File: config.mk
export PLATFORM = asap7
export DESIGN_NAME = queue_fifo
export DESIGN_NICKNAME = d
export VERILOG_FILES = /design/src/rtl/queue_fifo.sv
export SDC_FILE = /design/constraint.sdc
export NUM_CORES = 1
export LEC_CHECK = 0
export BUFFER_PORTS_ARGS = -buffer_cell BUFx2_ASAP7_75t_R
export CAP_MARGIN = 20
export CORE_ASPECT_RATIO = 2
export CORE_MARGIN = 0.75
export CORE_UTILIZATION = 61
export CORNER = BC
export CTS_CLUSTER_DIAMETER = 30
export CTS_CLUSTER_SIZE = 40
export DETAILED_ROUTE_END_ITERATION = 10
export PLACE_DENSITY = 0.81
export SLEW_MARGIN = 20
export SYNTH_ARGS = -nofsm -noshare
export SYNTH_HDL_FRONTEND = slang
export SYNTH_SLANG_ARGS = --single-unit
File: constraint.sdc
# times in ps, capacitances in fF
create_clock -name clk_10khz -period 295 [get_ports clk_10khz]
set_input_delay 14.75 -clock clk_10khz [delete_from_list [all_inputs] [get_ports clk_10khz]]
set_output_delay 14.75 -clock clk_10khz [all_outputs]
set_load 3 [all_outputs]
File: src/rtl/queue_fifo.sv
// queue_fifo: synchronous circular-buffer FIFO with a registered pop output
// and an explicit occupancy counter.
// Optional status outputs (full_out, empty_out, sticky overflow_out) are
// compiled in when the macro QUEUE_STATUS_EN is defined.
// DEPTH must be a power of two so that the pointers wrap naturally.
// LEN_W must be wide enough to hold DEPTH itself.
module queue_fifo #(
  parameter int DATA_W = 8,
  parameter int DEPTH  = 8,
  parameter int LEN_W  = 4
) (
  input  logic              clk_10khz,
  input  logic              reset,
  input  logic [DATA_W-1:0] data_in,
  input  logic              enqueue_in,
  input  logic              dequeue_in,
  output logic [LEN_W-1:0]  len_out,
`ifdef QUEUE_STATUS_EN
  output logic              full_out,
  output logic              empty_out,
  output logic              overflow_out,
`endif
  output logic [DATA_W-1:0] data_out
);

  localparam int PTR_W = (DEPTH > 1) ? $clog2(DEPTH) : 1;
  localparam logic [LEN_W-1:0] LEN_FULL = LEN_W'(DEPTH);

  // Storage: no reset, so it maps onto RAM; contents only become visible
  // through a pop, which requires len > 0, so unwritten slots never escape.
  logic [DATA_W-1:0] mem_q [DEPTH];

  logic [PTR_W-1:0]  wptr_q, wptr_d;
  logic [PTR_W-1:0]  rptr_q, rptr_d;
  logic [LEN_W-1:0]  len_q,  len_d;
  logic [DATA_W-1:0] dout_q, dout_d;

  logic is_full;
  logic is_empty;
  logic pop_ok;
  logic push_ok;

  assign is_full  = (len_q == LEN_FULL);
  assign is_empty = (len_q == '0);

  // Accept decisions: a pop needs data present; a push needs a free slot,
  // or the slot being vacated by a pop on the same edge.
  always_comb begin
    pop_ok  = dequeue_in && !is_empty;
    push_ok = enqueue_in && (!is_full || pop_ok);
  end

  // Next-state for pointers, occupancy and the output word.
  always_comb begin
    wptr_d = wptr_q;
    rptr_d = rptr_q;
    len_d  = len_q;
    dout_d = dout_q;

    if (push_ok) begin
      wptr_d = wptr_q + PTR_W'(1);
    end

    if (pop_ok) begin
      rptr_d = rptr_q + PTR_W'(1);
      dout_d = mem_q[rptr_q];
    end

    case ({push_ok, pop_ok})
      2'b10:   len_d = len_q + LEN_W'(1);
      2'b01:   len_d = len_q - LEN_W'(1);
      default: len_d = len_q;
    endcase
  end

  // Write port: the push slot is wptr, which equals the slot being read out
  // when a push and pop coincide on a full queue (read sees the old word).
  always_ff @(posedge clk_10khz) begin
    if (push_ok) begin
      mem_q[wptr_q] <= data_in;
    end
  end

  // Control and output registers; reset empties the queue immediately.
  always_ff @(posedge clk_10khz or negedge reset) begin
    if (!reset) begin
      wptr_q <= '0;
      rptr_q <= '0;
      len_q  <= '0;
      dout_q <= '0;
    end else begin
      wptr_q <= wptr_d;
      rptr_q <= rptr_d;
      len_q  <= len_d;
      dout_q <= dout_d;
    end
  end

  assign len_out  = len_q;
  assign data_out = dout_q;

`ifdef QUEUE_STATUS_EN
  logic overflow_q, overflow_d;

  // Sticky overflow: any enqueue that was refused (full, no concurrent pop).
  always_comb begin
    overflow_d = overflow_q;
    if (enqueue_in && !push_ok) begin
      overflow_d = 1'b1;
    end
  end

  // Overflow flag register, cleared only by reset.
  always_ff @(posedge clk_10khz or negedge reset) begin
    if (!reset) begin
      overflow_q <= 1'b0;
    end else begin
      overflow_q <= overflow_d;
    end
  end

  assign full_out     = is_full;
  assign empty_out    = is_empty;
  assign overflow_out = overflow_q;
`endif

endmodule

* Word level (Yosys, flattened, before mapping)
Memories as Yosys holds them, arrays and structs flattened. A register that Yosys moved wholly into a read port is not among the register bits.
Index checks and enable logic that the tools add are counted.
** Word-level totals
- Register bits :: 10
- Latch bits :: 0
- Memory bits (writable) :: 64
- Bits in read-only memories :: 0
- Input port bits :: 12
- Output and inout bits :: 12
- Word-level logic and storage cells :: 22
- Memories :: 1
** Memories
- mem_q :: depth 8, bits a word 8, rd ports 1, clocked after Yosys merged registers in 1, write ports 1, line 31 : logic [DATA_W-1:0] mem_q [DEPTH];
** Operators by class
- Add/subtract/negate cells :: 4
- Multipliers :: 0
- Div/mod/pow operators :: 0
- Magnitude comparators :: 0
- Equal/unequal tests :: 3
- Shifts and indexed selects :: 0
- Mux-type cells :: 3
- Bitwise gates (word level) :: 0
- Reduce and logical (&&, ||, !) cells :: 8
** Operators by type and width (number)
- one-hot mux 4 bit (2 select lines) :: 1
- adder 3 x 1 -> 3 bit (second input constant) :: 2
- adder 4 x 1 -> 4 bit (second input constant) :: 1
- equality test 4 bit (second input constant) :: 1
- zero test 4 bit :: 1
- subtractor 4 x 1 -> 4 bit (second input constant) :: 1
- zero test 1 bit :: 3
- equality test 2 x 1 -> 1 bit (second input constant) :: 1
- equality test 2 bit (second input constant) :: 1
- logical AND 1 bit :: 2
- 2-to-1 mux 1 bit :: 2
- nonzero test 2 bit :: 1
- logical OR 1 bit :: 1

* Logic depth before layout (Yosys ltp)
Gate-level depths: netlist of run 1.
- Depth after elaboration :: 7
- Gate-level depth with buffers :: 9
- Gate-level depth less buffers :: 8

* Worst setup path after synthesis of run 1
Ideal clock, no wire load.
- Path kind :: flip-flop to flip-flop
- Start point :: register len_q[1], in the netlist len_out[1]
- End point :: register len_q[1], in the netlist len_out[1]
- Setup time :: 15.4 ps
- Arrival time :: 211.8 ps
- Data required time :: 279.6 ps
- Setup slack :: 67.8 ps
- Cell stages (with the launch flop) :: 7
- Buffers on the path :: 0
- Period minus slack after synthesis :: 227.2 ps
- Cell sequence :: DFFASRHQNx1 > AND4x2 > OR3x1 > INVx1 > FAx1 > OA211x2 > AOI221x1
** Between the ends
- Longest elaborated chain between the ends :: 7
- Elaborated cells on any way between the ends :: 13
- Those cells by class :: add/sub (2); eq/ne (3); mux (1); reduce/logical (7)
** RTL lines
- start: declaration :: line 35 : logic [LEN_W-1:0] len_q, len_d;
- start signal: assignment :: line 94 : len_q <= len_d;
- zero test 4 bit :: line 44 : assign is_empty = (len_q == '0);
- zero test 1 bit :: line 49 : pop_ok = dequeue_in && !is_empty;
- logical AND 1 bit :: line 49
- logical OR 1 bit :: line 50 : push_ok = enqueue_in && (!is_full || pop_ok);
- logical AND 1 bit :: line 50
- equality test 2 x 1 -> 1 bit / equality test 2 bit (equally long branches) :: line 69 : case ({push_ok, pop_ok})
- one-hot mux 4 bit (2 select lines) / nonzero test 2 bit (equally long branches)
Parallel ways exist; a longest one is shown, timed or not.
A chain may end at the register's enable or synchronous reset.

* Worst setup path after layout of run 1
- Start point :: register len_q[3], in the netlist len_out[3]
- End point :: register len_q[1], in the netlist len_out[1]
Same word-level chain as after synthesis.

==> flow_summary.yaml, run 1 <==
sta:
  finalCritPeriodShare_pct: 82.2
  setup_repair_after_global_routing_missed_its_margin: "false"
  worst-slew-pin-transition_ps: 122
  max-slew-margin-rel_pct: 62.0
  count_of_pins_over_their_slew_limit: 0
  tns_ps: 0
  timing.clock.skew_ps: 2.99
  finalHoldViolCount: 0
  fmaxAchievable_mhz: 4130
  final_setup_violation_count: 0
  final.setup.worst_slack_ps: 52.6
  finalCriticalPeriod_ps: 242
worst_setup_path:
  worst-endpoint-arrival_ps: 276
  crit-reg2reg-capture: "len_out[1]$_DFFE_PN0P_"
  path_class: "reg -> reg"
  timing.critical_path.required_ps: 328
  worst_path_bufs_invs: 1
  reg2reg_setup_slack_ps: 53
  path_delay_family: "flip-flops"
  worst_path_max_fanout: 7
  slowest_delay_ps: 61
  cp_cell_sequence: "AND4x2 > OR3x1 > INVx1 > FAx1 > OA211x2 > AOI221x1"
  worst_path_max_delay_cell: "DFFASRHQNx1"
  critical_path.endpoint_type: "flip-flop"
  critical_path_source_type: "flip-flop"
  path_depth: 6
  worst-r2r-cell-count: 6
  worstReg2RegStart: "len_out[3]$_DFFE_PN0P_"
  critical_path_startpoint: "len_out[3]$_DFFE_PN0P_"
  timing.critical_path.to: "len_out[1]$_DFFE_PN0P_"
yosys:
  syn-cell-area_um2: 60.8
  syn_inst: 461
  synthesis.area_per_instance_um2: 0.132
  seq_cells_post_synth: 82
  ys_warn_count: 1
  ys_seq_area_share_pct: 41.9
  synth_cell_types: 39
floorplan:
  chipHeight_um: 15.6
  io-pin-count: 24
  start_util_pct: 61.7
  rows: 52
  dieWidth_um: 8.56
  die_area_um2: 134
  design.core.area_um2: 98.6
placement:
  placed_area_um2: 63.7
  setup_ws_pre_cts_ps: 56.6
  port_buffers: 23
  finalWeightedCongestion: 0.551
  half_perimeter_wire_length_of_the_detailed_placement_result_um: 748
clock_tree:
  cts_tree: "done"
  clock_sink_count: 82
  numCtsBuffers: 9
  cts-htree-levels: 3
  clock-root-buffer: "BUFx4"
  clk_latency_ps: 48
  clkSlewWorstSetupHoldPaths_ps: 20
  max-clock-path-buffers: 2
run:
  drv_cap: 0
hold_path:
  worstHoldPathType: "in -> reg"
  timing.hold.worst.start: "data_in[2]"
grt:
  grt-ovfl-total: 0
  grt_pass1_vias: 3764
  globalRouteTotalUtil_pct: 10.4
  grt_max_degree: 62
  wire_length_of_the_first_global_routing_pass_um: 1780
route:
  wl_per_cell_um: 1.77
  drt_iter0_markers: 78
  routed_wirelength_um: 1090
  drt_first_pass_iters: 3
  antenna_left: 0
  drc_errors: 0
  via_density_per_instance: 6.59
  routed-via-count: 4042
power:
  power.ir.vdd_worst_mv: 7.21
  cellLeakagePower_nw: 36.0
  power_density_nw_per_um2: 35200
  totalPowerFinal_mw: 2.35
finish:
  final_common_cell: "INVx1"
  synthToLayoutAreaGrowth_pct: 9.90
  layout_cell_share_with_drive_strength_beyond_1_pct: 30.1
  multi_input_comb_area_um2: 29.1
  fin_area_um2: 66.9
  final.fill_count: 530
  insertedDiodeCount: 0
  layout.nets: 517
  sequential_area_um2: 25.5
  top_library_cells_by_usage_in_the_layout_fill_and_taps_aside: "INVx1, DFFHQNx1, AO21x1, BUFx2, NOR2x1"
status:
  run_status: "complete, no violations"
==> cell type report <==
cell class | count | area share [%]
clock buffer | 13 | 2.83
clock inverter | 3 | 0.327
inverter | 68 | 4.45
multi-input combinational | 281 | 43.5
sequential | 82 | 38.1
tap | 104 | 4.54
tie | 18 | 1.18
timing repair buffer | 44 | 5.02
==> state kept, by name (all words and copies together), names as in the netlist <==
register / count
len_out: 4
rptr_q: 3
data_out: 8
wptr_q: 3
mem_q: 64
==> metal layers <==
layer / GRT usage (%) / vias up / routed length, um
M1: - / 1620 / -
M2: 22.7 / 2197 / 406
M3: 22.4 / 207 / 579
M4: 2.29 / 18 / 81
M5: 2.74 / 0 / 19
M6: 0 / 0 / 0
M7: 0 / - / 0
==> cell families (layout without fill, tap and decap cells) <==
logic type	count (synthesis)	in the layout	synth area share (%)
adders and majority gates	1	1	0.335
buffers and inverters	97	128	10.2
other	1	18	0.0719
DFF	82	82	41.9
xor gates and xnor gates	5	5	1.34
and+or+nand+nor	140	140	21.9
AOI/OAI and AO/OA	135	135	24.3
==> synth_stat cells <==
master / count / share of area [%]
FAx1: 1 / 0.34
OA31x2: 8 / 2.9
AND4x2: 8 / 1.5
OR4x2: 1 / 0.19
OR2x2: 2 / 0.29
AND2x2: 5 / 0.72
BUFx4f: 2 / 0.38
AO211x2: 2 / 0.77
BUFx12f: 1 / 0.43
XNOR2x2: 3 / 0.79
AOI221x1: 1 / 0.34
AO21x1: 56 / 8.1
TIEHIx1: 1 / 0.072
AND2x4: 2 / 0.48
XNOR2x1: 1 / 0.29
BUFx3: 2 / 0.29
AND4x1: 11 / 1.8
INVx1: 68 / 4.9
OA21x2: 16 / 2.7
BUFx2: 13 / 1.6
AND3x1: 27 / 3.9
OAI21x1: 2 / 0.38
OR3x1: 4 / 0.58
AO21x2: 26 / 4.4
AO221x1: 1 / 0.24
BUFx6f: 11 / 2.6
NAND2x2: 2 / 0.48
AOI21x1: 1 / 0.19
NOR2x1: 36 / 5.2
AND3x2: 1 / 0.17
DFFHQNx1: 64 / 31
NAND3x2: 1 / 0.48
AO22x1: 8 / 1.7
OA211x2: 14 / 2.7
XOR2x2: 1 / 0.26
OR4x1: 12 / 2.0
DFFASRHQNx1: 18 / 11
NAND2x1: 27 / 3.9
OR3x2: 1 / 0.17
==> how the worst min path moves through the flow <==
stage,end,depth (start not counted)
floorplan,data_out[0]$_DFFE_PN0P_,0
global placement,len_out[0]$_DFFE_PN0P_,1
detailed placement,len_out[0]$_DFFE_PN0P_,1
CTS,mem_q[0][2]$_DFFE_PP_,3
global route,mem_q[0][5]$_DFFE_PP_,3
finish,mem_q[0][2]$_DFFE_PP_,3
==> repair_timing <==
action,in CTS,in global routing
gates resized for setup,0,0
hold buffers,14,1
endpoints found under the hold margin,58,1
setup buffers,0,0
==> tightest hold or removal path: cells and delay by family <==
family                 cells  cell delay, ps
AOI/OAI and AO/OA          1              18
buffers and inverters      2              29
==> power by group <==
part           leakage (nW)  total (mW)  internal (mW)  switching (mW)
logic                  22.2        1.11          0.541           0.569
clock network          1.79       0.321          0.173           0.148
registers              12.0       0.921          0.784           0.137
==> stage by stage <==
stage | util [%] | std cells | hold slack, ps
2_1_floorplan | - | 478 | -2.15
3_5_place_dp | 64.6 | 582 | 22.6
5_1_grt | 67.8 | 613 | 0.568
6_report | 67.8 | 613 | 1.11
4_1_cts | 67.8 | 612 | 0.445
3_3_place_gp | 64.6 | 582 | 22.4
(Power assumes the default switching activity.)
==> run 2, diff against run 1 <==
==> constraint.sdc (replaced) <==
# times in ps, capacitances in fF
create_clock -name clk_10khz -period 225 [get_ports clk_10khz]
set_input_delay 11.25 -clock clk_10khz [delete_from_list [all_inputs] [get_ports clk_10khz]]
set_output_delay 11.25 -clock clk_10khz [all_outputs]
set_load 3 [all_outputs]
==> flow_summary.yaml, run 2 (synthesis gave the netlist of run 1 again) <==
status:
  run_status: "finished, violations left"
  violations_in_the_final_reports: "hold timing"
grt:
  grt_max_degree: 43
  wire_length_of_the_first_global_routing_pass_um: 1850
  globalRouteTotalUtil_pct: 10.9
  grt-ovfl-total: 0
  grt_pass1_vias: 3861
floorplan:
  start_util_pct: 61.7
  dieWidth_um: 8.56
  die_area_um2: 134
  io-pin-count: 24
  rows: 52
  chipHeight_um: 15.6
  design.core.area_um2: 98.6
power:
  power.ir.vdd_worst_mv: 9.51
  cellLeakagePower_nw: 37.0
  power_density_nw_per_um2: 45900
worst_setup_path:
  cp_cell_sequence: "AND4x2 > OR3x1 > INVx2 > FAx1 > OA211x2 > AOI221x1"
  path_delay_family: "simple AND/OR/NAND/NOR gates"
  timing.critical_path.required_ps: 259
  worst_path_bufs_invs: 1
  slowest_delay_ps: 47
  worst_path_max_fanout: 4
  critical_path_source_type: "flip-flop"
  worst-endpoint-arrival_ps: 249
  path_class: "reg -> reg"
  critical_path.endpoint_type: "flip-flop"
  worst_path_max_delay_cell: "DFFASRHQNx1"
route:
  drc_errors: 0
  top_layer: "M5"
  drt_iter0_markers: 68
  via_density_per_instance: 6.59
  antenna_left: 0
  m2_length_um: 387
  routed_wirelength_um: 1140
  m3_wirelength_um: 601
  wl_per_cell_um: 1.82
  drt_first_pass_iters: 3
  m4RoutedLength_um: 111
  routed-via-count: 4124
sta:
  tns_ps: 0
  final_setup_violation_count: 0
  setup_repair_after_global_routing_missed_its_margin: "false"
  finalHoldViolCount: 1
  fmaxAchievable_mhz: 4660
  final_worst_hold_slack_ps: -0.645
  finalCriticalPeriod_ps: 215
  max-slew-margin-rel_pct: 72.1
  timing.clock.skew_ps: 3.67
  finalCritPeriodShare_pct: 95.4
  count_of_pins_over_their_slew_limit: 0
  worst-slew-pin-transition_ps: 89.1
finish:
  largest-register: "mem_q"
  synthToLayoutAreaGrowth_pct: 12.0
  layout_cell_share_with_drive_strength_beyond_1_pct: 32.0
  top_library_cells_by_usage_in_the_layout_fill_and_taps_aside: "INVx1, DFFHQNx1, AO21x1, BUFx2, NOR2x1"
  max_reg_flops: 64
  layout.nets: 530
  final_common_cell: "INVx1"
  final.fill_count: 527
  insertedDiodeCount: 0
clock_tree:
  cts_hold_fix_bufs: 22
  numCtsBuffers: 9
  max-clock-path-buffers: 2
  clkSlewWorstSetupHoldPaths_ps: 20
  cts.repair_timing.setup_buffer_count: 0
  cts-resized-gates: 0
  cts_tree: "done"
  clk_latency_ps: 49
  clock-root-buffer: "BUFx4"
  clock_sink_count: 82
  cts-htree-levels: 3
placement:
  finalWeightedCongestion: 0.569
  port_buffers: 23
  half_perimeter_wire_length_of_the_detailed_placement_result_um: 775
hold_path:
  worstHoldPathType: "in -> async"
run:
  drv_cap: 0
-- run 2: cell count changes in the layout (fill, tap and decap cells not counted) --
cell,delta
INVx1,-1
BUFx2,+7
INVx2,+1
INVx6,+1
BUFx3,+3
BUFx12,-2
BUFx6f,+2
BUFx4f,+1
BUFx24,+1
-- run 2: area by class of cell --
class                   count  area (um^2)  area share [%]
repair buffers             57         4.49            6.59
well taps                 104         3.03            4.45
clock inverters             4        0.335           0.492
flip-flops and latches     82         25.5            37.4
inverters                  68         2.99            4.39
tie cells                  18        0.787            1.16
clock buffers              12         1.91            2.80
multi-input cells         281         29.1            42.7
-- run 2: tightest hold or removal path: stages --
cell and delay (ps):
BUFx2 10, BUFx2 11, BUFx2 11, BUFx2 29
-- run 2: per-stage QoR --
step	std cells	worst slack, ps	power (mW)	cell area (um^2)	utilization, %
4_1_cts	625	11.7	3.13	68.1	69.1
3_5_place_dp	587	15.3	2.69	64.2	65.2
2_1_floorplan	478	0.628	2.57	61.6	-
3_3_place_gp	587	18.2	2.68	64.2	65.2
6_report	626	10.4	3.13	68.1	69.1
5_1_grt	626	2.58	3.23	68.1	69.1
-- run 2: final timing paths --
check                                        from                 endpoint  slack, ps  cells past startpoint
setup / recovery           len_out[3]$_DFFE_PN0P_   len_out[1]$_DFFE_PN0P_         10                      6
hold / removal                              reset   len_out[3]$_DFFE_PN0P_       -0.6                      4
setup reg to reg           len_out[3]$_DFFE_PN0P_   len_out[1]$_DFFE_PN0P_         10                      6
hold reg to reg             mem_q[1][6]$_DFFE_PP_    mem_q[1][6]$_DFFE_PP_         45                      2
max in group asynchronous                   reset  data_out[4]$_DFFE_PN0P_        208                      4
min in group clk_10khz                 data_in[3]    mem_q[7][3]$_DFFE_PP_          2                      3
-- run 2: per-layer routing --
metal  up-vias  track usage [%]
M7           -                0
M6           0                0
M1        1646                -
M5           0             3.87
M2        2204             22.6
M4          32             2.80
M3         242             23.7
-- run 2: power by group --
part	internal [mW]	switching, mW
Clock	0.235	0.207
Combinational	0.725	0.759
Sequential	1.03	0.177
==> run 3, diff against run 2 <==
--- a/config.mk
+++ b/config.mk
@@ -5,16 +5,17 @@
 export SDC_FILE = /design/constraint.sdc
 export NUM_CORES = 1
 export LEC_CHECK = 0
+export ABC_AREA = 1
 export BUFFER_PORTS_ARGS = -buffer_cell BUFx2_ASAP7_75t_R
 export CAP_MARGIN = 20
 export CORE_ASPECT_RATIO = 2
 export CORE_MARGIN = 0.75
-export CORE_UTILIZATION = 61
+export CORE_UTILIZATION = 50
 export CORNER = BC
 export CTS_CLUSTER_DIAMETER = 30
 export CTS_CLUSTER_SIZE = 40
 export DETAILED_ROUTE_END_ITERATION = 10
-export PLACE_DENSITY = 0.81
+export PLACE_DENSITY = 0.69
 export SLEW_MARGIN = 20
 export SYNTH_ARGS = -nofsm -noshare
 export SYNTH_HDL_FRONTEND = slang
==> flow_summary.yaml, run 3 <==
status:
  run_status: "complete, no violations"
route:
  routed_wirelength_um: 1120
  m2_length_um: 373
  m3_wirelength_um: 667
  drt_iter0_markers: 27
  drc_errors: 0
  antenna_left: 0
  m4RoutedLength_um: 53
  wl_per_cell_um: 1.72
  via_density_per_instance: 5.96
  top_layer: "M5"
  drt_first_pass_iters: 3
  routed-via-count: 3874
grt:
  wire_length_of_the_first_global_routing_pass_um: 1790
  grt_pass1_vias: 3645
  globalRouteTotalUtil_pct: 9.25
  grt-ovfl-total: 0
  grt_max_degree: 19
worst_setup_path:
  timing.critical_path.required_ps: 261
  worst-endpoint-arrival_ps: 252
  worst_path_max_fanout: 4
  worstReg2RegStart: "len_out[0]$_DFFE_PN0P_"
  critical_path_source_type: "flip-flop"
  critical_path_startpoint: "len_out[0]$_DFFE_PN0P_"
  timing.critical_path.to: "len_out[2]$_DFFE_PN0P_"
  worst-r2r-cell-count: 8
  reg2reg_setup_slack_ps: 9
  critical_path.endpoint_type: "flip-flop"
  crit-reg2reg-capture: "len_out[2]$_DFFE_PN0P_"
  path_class: "reg -> reg"
clock_tree:
  clkSlewWorstSetupHoldPaths_ps: 20
  cts-resized-gates: 0
  clk_latency_ps: 48
  cts_tree: "done"
  clock-root-buffer: "BUFx4"
  cts-htree-levels: 3
  clock_sink_count: 82
  numCtsBuffers: 9
  max-clock-path-buffers: 2
sta:
  finalCriticalPeriod_ps: 216
  max-slew-margin-rel_pct: 75.7
  count_of_pins_over_their_slew_limit: 0
  finalHoldViolCount: 0
  setup_repair_after_global_routing_missed_its_margin: "false"
  fmaxAchievable_mhz: 4640
  tns_ps: 0
  final_setup_violation_count: 0
  worst-slew-pin-transition_ps: 77.7
  finalCritPeriodShare_pct: 95.9
  timing.clock.skew_ps: 3.32
run:
  drv_cap: 0
finish:
  largest-register: "mem_q"
  max_reg_flops: 64
  final_common_cell: "OAI21x1"
  top_library_cells_by_usage_in_the_layout_fill_and_taps_aside: "OAI21x1, NAND2x1, INVx1, DFFHQNx1, OA21x2"
  synthToLayoutAreaGrowth_pct: 16.3
  insertedDiodeCount: 0
  final-instance-count-excl-fill: 650
  final.fill_count: 634
  layout_cell_share_with_drive_strength_beyond_1_pct: 31.2
  layout.nets: 546
placement:
  half_perimeter_wire_length_of_the_detailed_placement_result_um: 863
  port_buffers: 23
  dpl.cell_count: 600
  finalWeightedCongestion: 0.549
power:
  power_density_nw_per_um2: 45300
  power_switching_mw: 1.25
  proportion_of_power_drawn_by_the_clock_network_pct: 10.8
  comb_power_share_pct: 52.5
  power.switching_fraction_pct: 39.7
  internal_power_mw: 1.90
  cellLeakagePower_nw: 38.3
  power.ir.vdd_worst_mv: 8.62
  sequentialPowerShare_pct: 36.7
yosys:
  synth_cell_types: 25
  ys_warn_count: 1
  postSynth.asyncResetShare_pct: 22.0
  seq_cells_post_synth: 82
  netlist.top_cell.by_area: "DFFHQNx1"
  syn_inst: 449
  synthMostInstantiatedCell: "OAI21x1"
  synthTopCellsByArea: "DFFHQNx1, OAI21x1, DFFASRHQNx1, NAND2x1, OA21x2"
  syn-cell-area_um2: 59.6
  post-synth-top-area-fraction_pct: 31.3
  synth-main-ff-cell: "DFFHQNx1"
  synth.top_cells.by_count: "OAI21x1, NAND2x1, INVx1"
  ys_seq_area_share_pct: 42.7
  synthesis.area_per_instance_um2: 0.133
hold_path:
  worstHoldPathType: "in -> reg"
floorplan:
  design.core.area_um2: 116
  start_util_pct: 51.4
  dieWidth_um: 9.22
  rows: 56
  chipHeight_um: 16.9
  die_area_um2: 156
  io-pin-count: 24
run 3: per-stage QoR:
step	utilization [%]	instance area, um^2	total power, mW	setup slack, ps	hold WS, ps
floorplan	-	60.4	2.58	8.93	-5.65
global placement	56.1	65.1	2.78	15.6	20.6
global route	59.8	69.3	3.25	5.02	0.851
detailed placement	56.1	65.1	2.79	13.7	20.8
finish	59.8	69.3	3.14	9.27	1.41
CTS	58.8	68.1	3.13	9.02	0.340
run 3: final cells by class:
type	instances	area, um^2	area share (%)
clock inverters	3	0.277	0.400
repair buffers	71	5.72	8.24
inverters	73	3.25	4.69
clock buffers	13	1.36	1.96
tie cells	18	0.787	1.14
flip-flops and latches	82	25.5	36.8
multi-input cells	278	29.2	42.1
well taps	112	3.27	4.71
run 3: cell families after synthesis:
group	share of synthesized area (%)
xor+xnor	2.42
other cells	0.0733
flops	42.7
simple gates	19.2
fa+ha+maj	0.342
buf+inv	8.24
compound gates	27.0
run 3: worst min-delay path by stage:
stage                from                      end  depth (start not counted)
6_report       data_in[1]    mem_q[2][1]$_DFFE_PP_                          4
3_3_place_gp        reset   len_out[2]$_DFFE_PN0P_                          1
3_5_place_dp        reset   len_out[0]$_DFFE_PN0P_                          1
5_1_grt        data_in[1]    mem_q[2][1]$_DFFE_PP_                          4
4_1_cts        data_in[2]    mem_q[2][2]$_DFFE_PP_                          4
2_1_floorplan       reset  data_out[0]$_DFFE_PN0P_                          0
run 3: per-layer routing:
metal | vias up | global-route usage [%]
M1 | 1567 | -
M2 | 2160 | 17.1
M3 | 125 | 23.0
M4 | 22 | 1.58
M5 | 0 | 2.44
M6 | 0 | 0
M7 | - | 0
run 3: timing repair:
item,CTS,global route
endpoints found under the setup margin,0,9
hold buffers,20,3
setup buffers,0,11
endpoints found under the hold margin,53,3
run 3: critical path, stage by stage (launching register included):
cell and delay (ps):
DFFASRHQNx1 59, BUFx3 21, NAND2x1 7, OAI21x1 14
NOR2x1 22, FAx1 24, XNOR2x2 29, XOR2x2 19
OAI21x1 9
run 3: power groups by stage:
stage / combinational [mW] / sequential (mW) / clock [mW]
after global placement: 1.60 / 1.18 / 0
after global routing: 1.73 / 1.17 / 0.359
after detailed placement: 1.61 / 1.18 / 0
after floorplan: 1.41 / 1.17 / 0
after CTS: 1.63 / 1.16 / 0.344
final: 1.65 / 1.15 / 0.339
